The PDK used here is IHP SG13G2 with a modified .lib file: the timing, capacitance and power values were changed, while the .lef, .gds and wire RC files are unchanged. All results below are for the modified .lib, and differ from what the original PDK gives.

[config.mk]
export PLATFORM = ihp-sg13g2
export DESIGN_NAME = mhpm_counters_flat
export DESIGN_NICKNAME = d
export VERILOG_FILES = /design/src/rtl/mhpm_counters_pkg.sv /design/src/rtl/mhpm_counters_if.sv /design/src/rtl/mhpm_counters.sv /design/src/flat_wrapper.sv
export SDC_FILE = /design/constraint.sdc
export NUM_CORES = 2
export LEC_CHECK = 0
export BUFFER_PORTS_ARGS = -buffer_cell sg13g2_buf_4
export CAP_MARGIN = 5
export CORE_AREA = 20 20 400 403
export CTS_CLUSTER_DIAMETER = 100
export CTS_CLUSTER_SIZE = 4
export DETAILED_ROUTE_END_ITERATION = 16
export DIE_AREA = 0 0 420 423
export GPL_TIMING_DRIVEN = 0
export HOLD_SLACK_MARGIN = 0.08
export LIB_FILES = /design/modified/sg13g2_stdcell_typ_1p20V_25C.lib
export PLACE_DENSITY = 0.62
export SYNTH_ARGS = -nofsm -noshare
export SYNTH_HDL_FRONTEND = slang
export SYNTH_SLANG_ARGS = --single-unit
[constraint.sdc]
create_clock -name clk -period 10.4 [get_ports clk]
set_input_delay 0 -clock clk [delete_from_list [all_inputs] [get_ports clk]]
set_output_delay 0 -clock clk [all_outputs]
set_load 0.02 [all_outputs]
[src/rtl/mhpm_counters_pkg.sv]
// Shared types for the machine performance-monitor CSR bank.
package mhpm_counters_pkg;

  typedef enum logic [1:0] {
    CSR_WRITE = 2'd0,
    CSR_SET   = 2'd1,
    CSR_CLEAR = 2'd2
  } write_mode_t;

endpackage

[src/rtl/mhpm_counters_if.sv]
// CSR access bus between the CSR mux (master) and the performance-counter bank (slave).
interface mhpm_counters_if;
  import mhpm_counters_pkg::*;

  logic [11:0] addr;
  logic        wr;
  write_mode_t write_mode;
  logic [31:0] din;
  logic [31:0] dout;
  logic        illegal_address;

  modport master (output addr, wr, write_mode, din, input dout, illegal_address);
  modport slave  (input addr, wr, write_mode, din, output dout, illegal_address);

endinterface

[src/rtl/mhpm_counters.sv]
// Machine performance counters: mcycle, minstret, NUM_HPM event counters, mcountinhibit.
// Define HPM_OVERFLOW_IRQ_EN to add sticky per-counter OF bits (mhpmevent[31]) and overflow_irq.
module mhpm_counters
  import mhpm_counters_pkg::*;
#(
  parameter int NUM_HPM    = 4,
  parameter int CNT_WIDTH  = 64,
  parameter int NUM_EVENTS = 16
) (
  input  logic                  clk,
  input  logic                  rst,
  mhpm_counters_if.slave        bus,
  input  logic                  retire,
  input  logic [NUM_EVENTS-1:0] event_vec,
  output logic                  overflow_irq
);

  // Counter slot 0 = mcycle, 1 = minstret, 2+k = mhpmcounter(3+k).
  localparam int NCNT = NUM_HPM + 2;
  localparam logic [31:0] INH_MASK = 32'h5 | (((32'd1 << NUM_HPM) - 32'd1) << 3);

  logic [31:0]        inhibit_q, inhibit_d;
  logic [31:0]        rd_data;
  logic               illegal;
  logic [31:0]        wval;
  logic [31:0]        cnt_lo [NCNT];
  logic [31:0]        cnt_hi [NCNT];
  logic [NCNT-1:0]    sel_lo, sel_hi;
  logic [31:0]        evt_rd [NUM_HPM];
  logic [NUM_HPM-1:0] sel_evt, evt_hit, of_flags;
  logic [255:0]       ev_pad;
  logic               overflow_irq_q, overflow_irq_d;
`ifdef HPM_OVERFLOW_IRQ_EN
  logic [NUM_HPM-1:0] hpm_wrap;
`endif

  assign ev_pad = 256'(event_vec);

  // Read side; also supplies the "old" value for set/clear writes.
  always_comb begin
    rd_data = '0;
    illegal = 1'b1;
    if (bus.addr == 12'h320) begin
      illegal = 1'b0;
      rd_data = inhibit_q;
    end
    if (bus.addr >= 12'h323 && bus.addr <= 12'h33F) illegal = 1'b0;
    if ((bus.addr[11:5] == 7'b1011000 || bus.addr[11:5] == 7'b1011100) && bus.addr[4:0] != 5'd1)
      illegal = 1'b0;
    for (int i = 0; i < NCNT; i++) begin
      if (sel_lo[i]) rd_data = cnt_lo[i];
      if (sel_hi[i]) rd_data = cnt_hi[i];
    end
    for (int i = 0; i < NUM_HPM; i++) begin
      if (sel_evt[i]) rd_data = evt_rd[i];
    end
  end

  assign bus.dout            = rd_data;
  assign bus.illegal_address = illegal;

  always_comb begin
    case (bus.write_mode)
      CSR_SET:   wval = rd_data | bus.din;
      CSR_CLEAR: wval = rd_data & ~bus.din;
      default:   wval = bus.din;
    endcase
  end

  always_comb begin
    inhibit_d = inhibit_q;
    if (bus.wr && bus.addr == 12'h320) inhibit_d = wval & INH_MASK;
  end

  always_ff @(posedge clk or posedge rst) begin
    if (rst) inhibit_q <= '0;
    else     inhibit_q <= inhibit_d;
  end

  for (genvar gi = 0; gi < NCNT; gi++) begin : g_cnt
    localparam logic [11:0] LO_ADDR = (gi == 0) ? 12'hB00 : 12'(32'hB01 + gi);
    localparam int INH_BIT = (gi == 0) ? 0 : gi + 1;

    logic [CNT_WIDTH-1:0] cnt_q, cnt_d;
    logic [63:0]          cnt_ext;
    logic                 cond, inc;

    assign sel_lo[gi] = (bus.addr == LO_ADDR);
    assign sel_hi[gi] = (bus.addr == (LO_ADDR | 12'h080));

    if (gi >= 2) begin : g_hpm
      assign cond = evt_hit[gi-2];
`ifdef HPM_OVERFLOW_IRQ_EN
      // A counter write drops the increment, so it can never wrap that cycle.
      assign hpm_wrap[gi-2] = inc & ~(bus.wr & (sel_lo[gi] | sel_hi[gi])) & (&cnt_q);
`endif
    end else if (gi == 1) begin : g_instret
      assign cond = retire;
    end else begin : g_cycle
      assign cond = 1'b1;
    end

    assign inc = cond & ~inhibit_q[INH_BIT];

    always_comb begin
      cnt_d = cnt_q;
      if (bus.wr && sel_lo[gi])      cnt_d[31:0] = wval;
      else if (bus.wr && sel_hi[gi]) cnt_d[CNT_WIDTH-1:32] = wval[CNT_WIDTH-33:0];
      else if (inc)                  cnt_d = cnt_q + CNT_WIDTH'(1);
    end

    always_ff @(posedge clk or posedge rst) begin
      if (rst) cnt_q <= '0;
      else     cnt_q <= cnt_d;
    end

    assign cnt_ext    = 64'(cnt_q);
    assign cnt_lo[gi] = cnt_ext[31:0];
    assign cnt_hi[gi] = cnt_ext[63:32];
  end

  for (genvar gi = 0; gi < NUM_HPM; gi++) begin : g_evt
    localparam logic [11:0] EVT_ADDR = 12'(32'h323 + gi);

    logic [7:0] code_q, code_d;

    assign sel_evt[gi] = (bus.addr == EVT_ADDR);

    always_comb begin
      code_d = code_q;
      if (bus.wr && sel_evt[gi]) code_d = wval[7:0];
    end

    always_ff @(posedge clk or posedge rst) begin
      if (rst) code_q <= '0;
      else     code_q <= code_d;
    end

    // Code 0 maps to index 255 and codes above NUM_EVENTS to pad bits; all read 0.
    assign evt_hit[gi] = ev_pad[code_q - 8'd1];

`ifdef HPM_OVERFLOW_IRQ_EN
    logic of_q, of_d;

    always_comb begin
      of_d = of_q;
      if (bus.wr && sel_evt[gi]) of_d = wval[31];
      if (hpm_wrap[gi])          of_d = 1'b1;
    end

    always_ff @(posedge clk or posedge rst) begin
      if (rst) of_q <= 1'b0;
      else     of_q <= of_d;
    end

    assign of_flags[gi] = of_q;
`else
    assign of_flags[gi] = 1'b0;
`endif

    assign evt_rd[gi] = {of_flags[gi], 23'd0, code_q};
  end

  always_comb begin
`ifdef HPM_OVERFLOW_IRQ_EN
    overflow_irq_d = |of_flags;
`else
    overflow_irq_d = 1'b0;
`endif
  end

  always_ff @(posedge clk or posedge rst) begin
    if (rst) overflow_irq_q <= 1'b0;
    else     overflow_irq_q <= overflow_irq_d;
  end

  assign overflow_irq = overflow_irq_q;

endmodule

[src/flat_wrapper.sv]
// flat-port wrapper written by rule: the top's interface ports become plain ports
module mhpm_counters_flat import mhpm_counters_pkg::*;
#(
  parameter int NUM_HPM    = 4,
  parameter int CNT_WIDTH  = 64,
  parameter int NUM_EVENTS = 16
)
  (clk, rst, retire, event_vec, overflow_irq, bus_addr, bus_wr, bus_write_mode, bus_din, bus_dout, bus_illegal_address);
  mhpm_counters_if bus_i ();
  input  logic clk;
  input  logic rst;
  input  logic retire;
  input  logic [NUM_EVENTS-1:0] event_vec;
  output logic overflow_irq;
  input wire logic [$bits(bus_i.addr)-1:0] bus_addr;
  input wire logic [$bits(bus_i.wr)-1:0] bus_wr;
  input wire logic [$bits(bus_i.write_mode)-1:0] bus_write_mode;
  input wire logic [$bits(bus_i.din)-1:0] bus_din;
  output wire logic [$bits(bus_i.dout)-1:0] bus_dout;
  output wire logic [$bits(bus_i.illegal_address)-1:0] bus_illegal_address;
  assign bus_i.addr = bus_addr;
  assign bus_i.wr = bus_wr;
  assign bus_i.write_mode = bus_write_mode;
  assign bus_i.din = bus_din;
  assign bus_dout = bus_i.dout;
  assign bus_illegal_address = bus_i.illegal_address;
  mhpm_counters #(.NUM_HPM(NUM_HPM), .CNT_WIDTH(CNT_WIDTH), .NUM_EVENTS(NUM_EVENTS)) u_core (.clk(clk), .rst(rst), .bus(bus_i), .retire(retire), .event_vec(event_vec), .overflow_irq(overflow_irq));
endmodule
[ihp-sg13g2_excerpts/config.mk]
# Some lines of ihp-sg13g2/config.mk
# A value set with ?= is a default, which the design's own settings replace.
export DONT_USE_CELLS += \
sg13g2_lgcp_1 \
sg13g2_sighold \
sg13g2_slgcp_1 \
sg13g2_dfrbp_2
export MIN_ROUTING_LAYER    ?= Metal2
export MAX_ROUTING_LAYER    ?= Metal5
[ihp-sg13g2_excerpts/tech.lef]
# Some lines of ihp-sg13g2/lef/sg13g2_tech.lef
LAYER Metal1
  TYPE ROUTING ;
  DIRECTION HORIZONTAL ;
  PITCH 0.42 ;
  WIDTH 0.16 ;
END Metal1
LAYER Metal2
  TYPE ROUTING ;
  DIRECTION VERTICAL ;
  PITCH 0.48 ;
  WIDTH 0.20 ;
END Metal2
LAYER Metal3
  TYPE ROUTING ;
  DIRECTION HORIZONTAL ;
  PITCH 0.42 ;
  WIDTH 0.20 ;
END Metal3
LAYER Metal4
  TYPE ROUTING ;
  DIRECTION VERTICAL ;
  PITCH 0.48 ;
  WIDTH 0.20 ;
END Metal4
LAYER Metal5
  TYPE ROUTING ;
  DIRECTION HORIZONTAL ;
  PITCH 0.42 ;
  WIDTH 0.20 ;
END Metal5
# Some lines of ihp-sg13g2/lef/sg13g2_stdcell.lef
SITE CoreSite
  CLASS CORE ;
  SIZE 0.48 BY 3.78 ;
END CoreSite
[ihp-sg13g2_excerpts/setRC.tcl]
# Some lines of ihp-sg13g2/setRC.tcl
# kohm/um and pF/um, for estimates until the routed wires are extracted.
set_layer_rc -layer Metal2 -resistance 2.53519E-03 -capacitance 1.69121E-04
set_layer_rc -layer Metal3 -resistance 1.54329E-03 -capacitance 1.82832E-04
set_layer_rc -layer Metal4 -resistance 6.31424E-04 -capacitance 1.66454E-04
set_layer_rc -layer Metal5 -resistance 6.84051E-04 -capacitance 8.57431E-05
set_wire_rc -signal -resistance 2.07259E-03 -capacitance 1.73072E-04
set_wire_rc -clock -resistance 2.48603E-03 -capacitance 1.44812E-04
[ihp-sg13g2_excerpts/modified/cells.lib]
/* modified .lib: these are not the original PDK's values */
/* An excerpt, not the whole library; the values are the modified ones that the flow read. Cells:
   for some kinds of gate, the type with the most total area after synthesis. It also covers part of
   the worst setup path after synthesis. Delay tables are given for some arcs of that path, cut to
   the rows and columns near its slews and loads. Further tables are examples, with their first few
   index points only. Other cells, attributes and tables are omitted. */
/* /design/modified/sg13g2_stdcell_typ_1p20V_25C.lib (modified) */
library (sg13g2_stdcell_typ_1p20V_25C) {
  delay_model : table_lookup;
  capacitive_load_unit (1,pf);
  leakage_power_unit : "1pW";
  time_unit : "1ns";
  voltage_unit : "1V";
  nom_voltage : 1.2;
  power_lut_template (POWER_7x7ds1) {
    variable_1 : input_transition_time;
    variable_2 : total_output_net_capacitance;
  }
  lu_table_template (TIMING_DELAY_7x7ds1) {
    variable_1 : input_net_transition;
    variable_2 : total_output_net_capacitance;
  }
  power_lut_template (passive_POWER_7x1ds1) {
    variable_1 : input_transition_time;
  }
  cell (sg13g2_a21oi_1) {
    area : 9.072;
    cell_leakage_power : 82.4234;
    pin (Y) {
      direction : "output";
      function : "!((A1*A2)+B1)";
      timing () {
        related_pin : "A1";
        timing_sense : negative_unate;
        timing_type : combinational;
        cell_rise (TIMING_DELAY_7x7ds1) {
          index_1 ("0.0186, 0.0966");
          index_2 ("0.001, 0.0234, 0.039");
          values ( \
            "0.0445647, 0.169768, 0.255299", \
            "0.0690154, 0.200604, 0.286538" \
          );
        }
      }
      internal_power () {
        related_pin : "B1";
        rise_power (POWER_7x7ds1) {
          index_1 ("0.0186, 0.0966");
          index_2 ("0.001, 0.0234, 0.039");
          values ( \
            "0.00189611, 0.00227442, 0.00223953", \
            "0.00184585, 0.00206401, 0.00210462" \
          );
        }
      }
    }
    pin (A1) {
      direction : "input";
      capacitance : 0.0022303;
    }
    pin (A2) {
      direction : "input";
      capacitance : 0.00225662;
    }
    pin (B1) {
      direction : "input";
      capacitance : 0.00212993;
    }
  }
  cell (sg13g2_and3_1) {
    area : 12.7008;
    cell_leakage_power : 92.3971;
    pin (X) {
      direction : "output";
      function : "(A*B*C)";
    }
    pin (A) {
      direction : "input";
      capacitance : 0.00192715;
    }
    pin (B) {
      direction : "input";
      capacitance : 0.00191095;
    }
    pin (C) {
      direction : "input";
      capacitance : 0.00191708;
    }
  }
  cell (sg13g2_and4_1) {
    area : 14.5152;
    pin (X) {
      direction : "output";
      function : "(A*B*C*D)";
      timing () {
        related_pin : "A";
        timing_sense : positive_unate;
        timing_type : combinational;
        cell_rise (TIMING_DELAY_7x7ds1) {
          index_1 ("0.0186, 0.0966");
          index_2 ("0.001, 0.0234");
          values ( \
            "0.0762346, 0.131755", \
            "0.0963862, 0.152367" \
          );
        }
      }
    }
    pin (A) {
      direction : "input";
      capacitance : 0.00180103;
    }
    pin (B) {
      direction : "input";
      capacitance : 0.0018968;
    }
    pin (C) {
      direction : "input";
      capacitance : 0.0018933;
    }
    pin (D) {
      direction : "input";
      capacitance : 0.00189935;
    }
  }
  cell (sg13g2_buf_1) {
    area : 7.2576;
    cell_leakage_power : 67.2934;
    pin (X) {
      direction : "output";
      function : "A";
    }
    pin (A) {
      direction : "input";
      capacitance : 0.0024671;
    }
  }
  cell (sg13g2_buf_8) {
    area : 23.5872;
    pin (X) {
      direction : "output";
      function : "A";
      timing () {
        related_pin : "A";
        timing_sense : positive_unate;
        timing_type : combinational;
        cell_rise (TIMING_DELAY_7x7ds1) {
          index_1 ("0.0186, 0.0966, 0.174");
          index_2 ("0.001, 0.1872, 0.312");
          values ( \
            "0.0407854, 0.093959, 0.125982", \
            "0.0683853, 0.122417, 0.154331", \
            "0.0863415, 0.141807, 0.173652" \
          );
        }
      }
    }
    pin (A) {
      direction : "input";
      capacitance : 0.0093367;
    }
  }
  cell (sg13g2_dfrbpq_1) {
    area : 48.9888;
    cell_leakage_power : 403.308;
    pin (Q) {
      direction : "output";
      function : "IQ";
      timing () {
        related_pin : "CLK";
        timing_sense : non_unate;
        timing_type : rising_edge;
        cell_rise (TIMING_DELAY_7x7ds1) {
          index_1 ("0.0186, 0.0966");
          index_2 ("0.001, 0.0234");
          values ( \
            "0.114108, 0.161736", \
            "0.141535, 0.189582" \
          );
        }
      }
    }
    pin (CLK) {
      direction : "input";
      capacitance : 0.00299125;
      internal_power () {
        rise_power (passive_POWER_7x1ds1) {
          index_1 ("0.0186, 0.0966, 0.174");
          values ( \
            "0.00640714, 0.00618309, 0.0061984" \
          );
        }
      }
    }
    pin (D) {
      direction : "input";
      capacitance : 0.00153319;
    }
    pin (RESET_B) {
      direction : "input";
      capacitance : 0.00549359;
    }
    ff (IQ,IQN) {
      clear : "RESET_B'";
      clocked_on : "CLK";
      next_state : "D";
    }
  }
  cell (sg13g2_inv_1) {
    area : 5.4432;
    cell_leakage_power : 32.7617;
    pin (Y) {
      direction : "output";
      function : "!(A)";
      timing () {
        related_pin : "A";
        timing_sense : negative_unate;
        timing_type : combinational;
        cell_rise (TIMING_DELAY_7x7ds1) {
          index_1 ("0.0186, 0.0966");
          index_2 ("0.001, 0.0234, 0.039");
          values ( \
            "0.0246776, 0.101876, 0.153764", \
            "0.0478001, 0.152855, 0.20681" \
          );
        }
      }
    }
    pin (A) {
      direction : "input";
      capacitance : 0.00252336;
    }
  }
  cell (sg13g2_mux2_1) {
    area : 18.144;
    cell_leakage_power : 197.071;
    pin (X) {
      direction : "output";
      function : "(!S*A0)+(S*A1)";
      timing () {
        related_pin : "A0";
        timing_sense : positive_unate;
        timing_type : combinational;
        cell_rise (TIMING_DELAY_7x7ds1) {
          index_1 ("0.0186, 0.0966, 0.174");
          index_2 ("0.001, 0.0234");
          values ( \
            "0.0528785, 0.100146", \
            "0.0766482, 0.124138", \
            "0.0928234, 0.140911" \
          );
        }
      }
    }
    pin (A0) {
      direction : "input";
      capacitance : 0.00211322;
    }
    pin (A1) {
      direction : "input";
      capacitance : 0.0021923;
    }
    pin (S) {
      direction : "input";
      capacitance : 0.00383824;
    }
  }
  cell (sg13g2_nand3_1) {
    area : 9.072;
    cell_leakage_power : 85.4411;
    pin (Y) {
      direction : "output";
      function : "!(A*B*C)";
    }
    pin (A) {
      direction : "input";
      capacitance : 0.00279338;
    }
    pin (B) {
      direction : "input";
      capacitance : 0.00291921;
    }
    pin (C) {
      direction : "input";
      capacitance : 0.00288979;
    }
  }
  cell (sg13g2_nand4_1) {
    area : 10.8864;
    pin (Y) {
      direction : "output";
      function : "!(A*B*C*D)";
      timing () {
        related_pin : "D";
        timing_sense : negative_unate;
        timing_type : combinational;
        cell_fall (TIMING_DELAY_7x7ds1) {
          index_1 ("0.0186, 0.0966, 0.174");
          index_2 ("0.001, 0.0234");
          values ( \
            "0.0580694, 0.182623", \
            "0.0761558, 0.202989", \
            "0.08855, 0.219405" \
          );
        }
      }
    }
    pin (A) {
      direction : "input";
      capacitance : 0.0027849;
    }
    pin (B) {
      direction : "input";
      capacitance : 0.00292003;
    }
    pin (C) {
      direction : "input";
      capacitance : 0.0029382;
    }
    pin (D) {
      direction : "input";
      capacitance : 0.00290936;
    }
  }
  cell (sg13g2_nor2_1) {
    area : 7.2576;
    cell_leakage_power : 44.7787;
    pin (Y) {
      direction : "output";
      function : "!(A+B)";
    }
    pin (A) {
      direction : "input";
      capacitance : 0.00340556;
    }
    pin (B) {
      direction : "input";
      capacitance : 0.00326935;
    }
  }
  cell (sg13g2_nor4_2) {
    area : 21.7728;
    pin (Y) {
      direction : "output";
      function : "!(A+B+C+D)";
      timing () {
        related_pin : "A";
        timing_sense : negative_unate;
        timing_type : combinational;
        cell_rise (TIMING_DELAY_7x7ds1) {
          index_1 ("0.0186, 0.0966, 0.174");
          index_2 ("0.001, 0.0468");
          values ( \
            "0.0789548, 0.274141", \
            "0.0970286, 0.292605", \
            "0.108853, 0.306474" \
          );
        }
      }
    }
    pin (A) {
      direction : "input";
      capacitance : 0.00644995;
    }
    pin (B) {
      direction : "input";
      capacitance : 0.00640322;
    }
    pin (C) {
      direction : "input";
      capacitance : 0.00635271;
    }
    pin (D) {
      direction : "input";
      capacitance : 0.00619805;
    }
  }
  cell (sg13g2_o21ai_1) {
    area : 9.072;
    cell_leakage_power : 89.9144;
    pin (Y) {
      direction : "output";
      function : "!((A1+A2)*B1)";
      timing () {
        related_pin : "A1";
        timing_sense : negative_unate;
        timing_type : combinational;
        cell_rise (TIMING_DELAY_7x7ds1) {
          index_1 ("0.0186, 0.0966, 0.174");
          index_2 ("0.001, 0.0234");
          values ( \
            "0.062831, 0.210209", \
            "0.0896274, 0.24067", \
            "0.107051, 0.266739" \
          );
        }
      }
      internal_power () {
        related_pin : "B1";
        rise_power (POWER_7x7ds1) {
          index_1 ("0.0186, 0.0966, 0.174");
          index_2 ("0.001, 0.0234, 0.039");
          values ( \
            "0.00112199, 0.00146223, 0.00145718", \
            "0.00102038, 0.00130586, 0.00133168", \
            "0.00111862, 0.00121003, 0.00130036" \
          );
        }
      }
    }
    pin (A1) {
      direction : "input";
      capacitance : 0.00330412;
    }
    pin (A2) {
      direction : "input";
      capacitance : 0.00327379;
    }
    pin (B1) {
      direction : "input";
      capacitance : 0.00314544;
    }
  }
  cell (sg13g2_or2_1) {
    area : 9.072;
    cell_leakage_power : 64.3412;
    pin (X) {
      direction : "output";
      function : "(A+B)";
    }
    pin (A) {
      direction : "input";
      capacitance : 0.00224656;
    }
    pin (B) {
      direction : "input";
      capacitance : 0.00209038;
    }
  }
  cell (sg13g2_or4_1) {
    area : 14.5152;
    pin (X) {
      direction : "output";
      function : "(A+B+C+D)";
      timing () {
        related_pin : "A";
        timing_sense : positive_unate;
        timing_type : combinational;
        cell_fall (TIMING_DELAY_7x7ds1) {
          index_1 ("0.0186, 0.0966");
          index_2 ("0.001, 0.0234");
          values ( \
            "0.216137, 0.317019", \
            "0.246512, 0.347369" \
          );
        }
      }
    }
    pin (A) {
      direction : "input";
      capacitance : 0.00235494;
    }
    pin (B) {
      direction : "input";
      capacitance : 0.00227241;
    }
    pin (C) {
      direction : "input";
      capacitance : 0.00224259;
    }
    pin (D) {
      direction : "input";
      capacitance : 0.00216788;
    }
  }
  cell (sg13g2_tielo) {
    area : 7.2576;
    cell_leakage_power : 26.0316;
    pin (L_LO) {
      direction : "output";
      function : "0";
    }
  }
  cell (sg13g2_xnor2_1) {
    area : 14.5152;
    cell_leakage_power : 103.227;
    pin (Y) {
      direction : "output";
      function : "!(A^B)";
      timing () {
        related_pin : "A";
        timing_sense : non_unate;
        timing_type : combinational;
        cell_rise (TIMING_DELAY_7x7ds1) {
          index_1 ("0.0186, 0.0966");
          index_2 ("0.001, 0.0234, 0.039");
          values ( \
            "0.0380773, 0.13049, 0.193443", \
            "0.0573565, 0.153008, 0.216215" \
          );
        }
      }
    }
    pin (A) {
      direction : "input";
      capacitance : 0.00635262;
    }
    pin (B) {
      direction : "input";
      capacitance : 0.00574979;
    }
  }
}
# results with the modified .lib
* The excerpt's cells in the synthesized netlist
** Cells by type
- dfrbpq_1 :: number 422, area 20673.3 um^2
- o21ai_1 :: number 504, area 4572.3 um^2
- a21oi_1 :: number 364, area 3302.2 um^2
- nand3_1 :: number 332, area 3011.9 um^2
- buf_1 :: number 384, area 2786.9 um^2
- nor2_1 :: number 272, area 1974.1 um^2
- nand4_1 :: number 143, area 1556.8 um^2
- mux2_1 :: number 63, area 1143.1 um^2
- and3_1 :: number 82, area 1041.5 um^2
- inv_1 :: number 190, area 1034.2 um^2
- and4_1 :: number 66, area 958.0 um^2
- buf_8 :: number 34, area 802.0 um^2
- or2_1 :: number 50, area 453.6 um^2
- nor4_2 :: number 17, area 370.1 um^2
- or4_1 :: number 23, area 333.8 um^2
- xnor2_1 :: number 22, area 319.3 um^2
- tielo :: number 1, area 7.3 um^2
- types not in the excerpt (22) :: number 1801, area 18753.0 um^2
- all cells :: number 4770, area 63093.3 um^2

* Cell delays on the worst setup path before layout
OpenSTA, ideal clock, no wires.
** Launch
- Path type :: register to register
- Clock arrival at the launching flip-flop :: 0.0000 ns
** Arc by arc
- dfrbpq_1 :: pins CLK -> Q, transitions rise -> rise, input slew 0.0000 ns, fanout 1, load capacitance 0.0095 pF, cell delay 0.1256 ns
- buf_8 :: pins A -> X, transitions rise -> rise, input slew 0.0363 ns, fanout 6, load capacitance 0.0132 pF, cell delay 0.0506 ns
- and4_1 :: pins A -> X, transitions rise -> rise, input slew 0.0154 ns, fanout 1, load capacitance 0.0042 pF, cell delay 0.0834 ns
- buf_4 :: pins A -> X, transitions rise -> rise, input slew 0.0291 ns, fanout 7, load capacitance 0.0183 pF, cell delay 0.0662 ns
- nand4_1 :: pins D -> Y, transitions rise -> fall, input slew 0.0262 ns, fanout 1, load capacitance 0.0039 pF, cell delay 0.0758 ns
- buf_4 :: pins A -> X, transitions fall -> fall, input slew 0.0590 ns, fanout 8, load capacitance 0.0271 pF, cell delay 0.0730 ns
- or4_1 :: pins A -> X, transitions fall -> fall, input slew 0.0266 ns, fanout 1, load capacitance 0.0028 pF, cell delay 0.2274 ns
- buf_2 :: pins A -> X, transitions fall -> fall, input slew 0.0482 ns, fanout 3, load capacitance 0.0165 pF, cell delay 0.0699 ns
- nor4_2 :: pins A -> Y, transitions fall -> rise, input slew 0.0284 ns, fanout 4, load capacitance 0.0110 pF, cell delay 0.1239 ns
- nand4_1 :: pins D -> Y, transitions rise -> fall, input slew 0.1124 ns, fanout 2, load capacitance 0.0048 pF, cell delay 0.1006 ns
- or4_1 :: pins D -> X, transitions fall -> fall, input slew 0.0665 ns, fanout 1, load capacitance 0.0028 pF, cell delay 0.1898 ns
- nand3_1 :: pins B -> Y, transitions fall -> rise, input slew 0.0483 ns, fanout 1, load capacitance 0.0015 pF, cell delay 0.0291 ns
** At the end point
- Arrival :: 1.2152 ns
- Required time :: 10.3150 ns
- Path slack :: 9.0998 ns

# results with the modified .lib
==> qor.txt <==
Final Cell Area - 0.0733 mm²
most frequent CP cell - buf_1
Metal4 WL post-DR - 55800 µm
Mapped Avg Cell Area - 13.2 µm²
DR WL/cell - 54.6 µm
diode count - 0
Setup CP Type - in -> reg
Tightest Pin Transition - 970 ps
Buf/Inv on CP - 10
clk slew on worst S/H paths - 10 ps
max-cap violation count - 0
wl on Metal2 - 100000 µm
WP data required - 10560 ps
Initial DRT Pass Iterations - 7
Period Utilization, post-route - 29.9%
CTS tree - done
DIE WIDTH - 420 µm
Clock Sinks - 422
final setup vio count - 0
NumNets Final - 5452
Num CTS Buffers - 123
Cell variety after synth - 39
RSZ-0062 raised after global routing - no
sequential area share after synthesis - 32.8%
CTS max path bufs - 3
Lkg Pwr - 2420 nW
vias in the first global route - 39800
slowest CP cell - nor4_1
Syn-to-layout area delta - 16.1%
PwrDens - 51.7 mW/mm²
initial antenna violation count - 0
critical path cell sequence - buf_8, buf_4, buf_1, buf_8, buf_1, buf_4, buf_1, mux2_1, a22oi_1, a21oi_1, nor4_1, o21ai_1, nand2_1, buf_2, buf_4, buf_1, a21oi_1
Mapped Area - 0.0631 mm²
Worst Setup End Kind - register
Metal3 wire length - 124000 µm
# Taps - 0
area of the multi-input gates - 0.0335 mm²
Clock Root Buffer - buf_16
violated checks - max-fanout violations
FMAX - 322 MHz
maximum fanout along the worst path - 8
delay-heaviest family, CP - buffers and inverters
via count - 45000
Syn Inst Count - 4770
Avg Vias per Cell - 8.34
slew margin rel. - 61.3%
worst skew pair latency - 260 ps
endpoints failing hold - 0
Vert. Die Dim - 423 µm
Max stage delay on crit path - 640 ps
first-pass GRT wire length - 389000 µm
VDD IR max - 2170 µV
I/O pins - 100
TNS Setup - 0 ps
largest net degree at the start of global routing - 17
grt ovf - 0
Synth Register Bits - 422
Yosys warnings - 1
Initial Utilization - 44.0%
Post-Syn Nets - 4836
DRC viols - 0
max-fanout violation count - 1
Post-DP Area - 0.0672 mm²
die area - 0.178 mm²
antenna viol nets, final - 0
Core Region - 0.144 mm²
Sequential cell area - 0.0207 mm²
final wirelength - 294000 µm
GPL Wtd Cong - 0.833
Final Skew - 16.2 ps
Worst Hold Class - in -> reg
Fill cells - 8456
Worst EP arrival - 3260 ps
min Tclk post-route - 3100 ps
share of layout cells above drive strength 1 - 13.0%
port bufs - 86
global-route usage over all layers - 20.8%
# rows - 100
worst r2r src - u_core.g_cnt[1].cnt_ext[2]$_DFFE_PP0P_
Max Slew Vio Count - 0
run status - complete, but fails checks
H-tree levels - 4
CP Launch Type - input pin
Worst Setup SP - bus_addr[2]
min-delay src - bus_din[30]
number of DRC markers in iteration 0 - 6744
Post-DP HPWL - 237000 µm
-- metrics by stage --
step	hold WS, ps	setup slack [ps]	std cells	power (mW)	utilization (%)
after floorplan	168	1460	4770	1.47	-
after global placement	210	-2990	4856	1.67	44.8
after detailed placement	213	7120	5249	1.65	46.8
after CTS	96.5	7440	5392	3.74	51.1
after global routing	81.2	7480	5392	3.84	51.1
final	182	7300	5392	3.79	51.1
-- metal layers --
metal | vias to the layer above | global-route usage (%) | share of wire (%)
Metal1 | 18400 | - | -
Metal2 | 20800 | 41.4 | 34
Metal3 | 4752 | 32.6 | 42
Metal4 | 1009 | 8.38 | 19
Metal5 | - | 2.32 | 5.1
-- area by class of cell --
type | instances | area share (%)
multi-input combinational | 3338 | 45.8
sequential | 422 | 28.2
buffer | 816 | 10.7
clock buffer | 131 | 8.01
timing repair buffer | 491 | 5.86
inverter | 193 | 1.45
tie | 1 | 0.00991
-- worst register-to-register path, stage delays in order (launching register included) --
cell	delay, ps
dfrbpq_1	160
mux2_1	160
a22oi_1	90
a21oi_1	130
nor4_1	640
o21ai_1	330
nand2_1	60
buf_2	200
buf_4	150
buf_1	290
a21oi_1	140
-- cell usage after synthesis --
master    count  area, µm²
nor2_1      272       1970
a22oi_1     209       2270
nand2_1     327       2370
a21oi_2       1       14.5
nor3_1      163       1480
nand2b_1     77        699
xor2_1        9        131
mux2_1       63       1140
mux4_1        8        305
inv_1       190       1030
nor2_2       14        152
nor4_2       17        370
and4_1       66        958
and3_2        1       12.7
a21oi_1     364       3300
and2_1      113       1030
inv_2         1       7.26
buf_2       286       2590
or2_1        50        454
or4_1        23        334
a21o_1      143       1820
buf_1       384       2790
buf_8        34        802
nand2_2       1       10.9
tielo         1       7.26
buf_4       112       1630
nand3_1     332       3010
xnor2_1      22        319
nor3_2       14        229
inv_4         2       21.8
dfrbpq_1    422      20700
a221oi_1    129       1870
or3_1        20        254
and3_1       82       1040
nor4_1       84        914
o21ai_1     504       4570
nand3b_1     44        559
nor2b_1      43        390
nand4_1     143       1560
-- kinds of logic (layout without fill, tap and decap cells) --
logic type / count (synthesis) / in the layout / synth area share (%)
and+or+nand+nor: 1886 / 1886 / 28.2
buffers and inverters: 1009 / 1631 / 14.1
xor gates and xnor gates: 31 / 31 / 0.713
muxes: 71 / 71 / 2.29
other: 1 / 1 / 0.0115
AOI/OAI and AO/OA: 1350 / 1350 / 21.9
DFF: 422 / 422 / 32.8
-- cells in the final DEF, fill, tap and decap left out, types with 12 or more instances in the layout --
cell / instances
nand4_1: 143
a21oi_1: 364
a21o_1: 143
and2_1: 113
nor3_1: 163
buf_16: 129
nor2_1: 272
o21ai_1: 504
nand2_1: 327
and4_1: 66
dlygate4sd3_1: 12
inv_1: 190
and3_1: 82
mux2_1: 63
nand3b_1: 44
buf_1: 777
nand3_1: 332
nor3_2: 14
or4_1: 23
buf_8: 34
dfrbpq_1: 422
nor2b_1: 43
a22oi_1: 209
nor4_2: 17
xnor2_1: 22
a221oi_1: 129
nor4_1: 84
or3_1: 20
nand2b_1: 77
buf_4: 198
or2_1: 50
nor2_2: 14
buf_2: 288
-- report_power, final --
group | total [mW] | switching [mW] | internal (mW)
combinational | 0.374 | 0.289 | 0.0848
clock | 2.12 | 0.767 | 1.35
sequential | 1.29 | 0.0250 | 1.27
-- state kept, by name (all words and copies together), names as in the netlist --
signal,count
u_core.g_cnt.cnt_ext,384
u_core.g_evt.code_q,32
u_core.inhibit_q,6
-- path summary, 6_finish.rpt --
check | end | slack (ps) | cells after the start
worst max-delay path | u_core.g_cnt[5].cnt_ext[2]$_DFFE_PP0P_ | 7300 | 17
worst min-delay path | u_core.g_cnt[2].cnt_ext[62]$_DFFE_PP0P_ | 180 | 5
worst max register to register | u_core.g_cnt[5].cnt_ext[2]$_DFFE_PP0P_ | 7960 | 10
worst min register to register | u_core.g_evt[2].code_q[7]$_DFFE_PP0P_ | 220 | 2
max in group asynchronous | u_core.g_cnt[1].cnt_ext[54]$_DFFE_PP0P_ | 9320 | 7
min in group asynchronous | u_core.g_cnt[2].cnt_ext[56]$_DFFE_PP0P_ | 350 | 4
-- repair_timing --
item / in CTS / in global routing
endpoints found under the setup margin: 0 / 0
resized for setup: 0 / 0
endpoints found under the hold margin: 18 / 0
setup buffers: 0 / 0
hold buffers: 12 / 0
No activity file was read; power rests on OpenSTA's default activity.
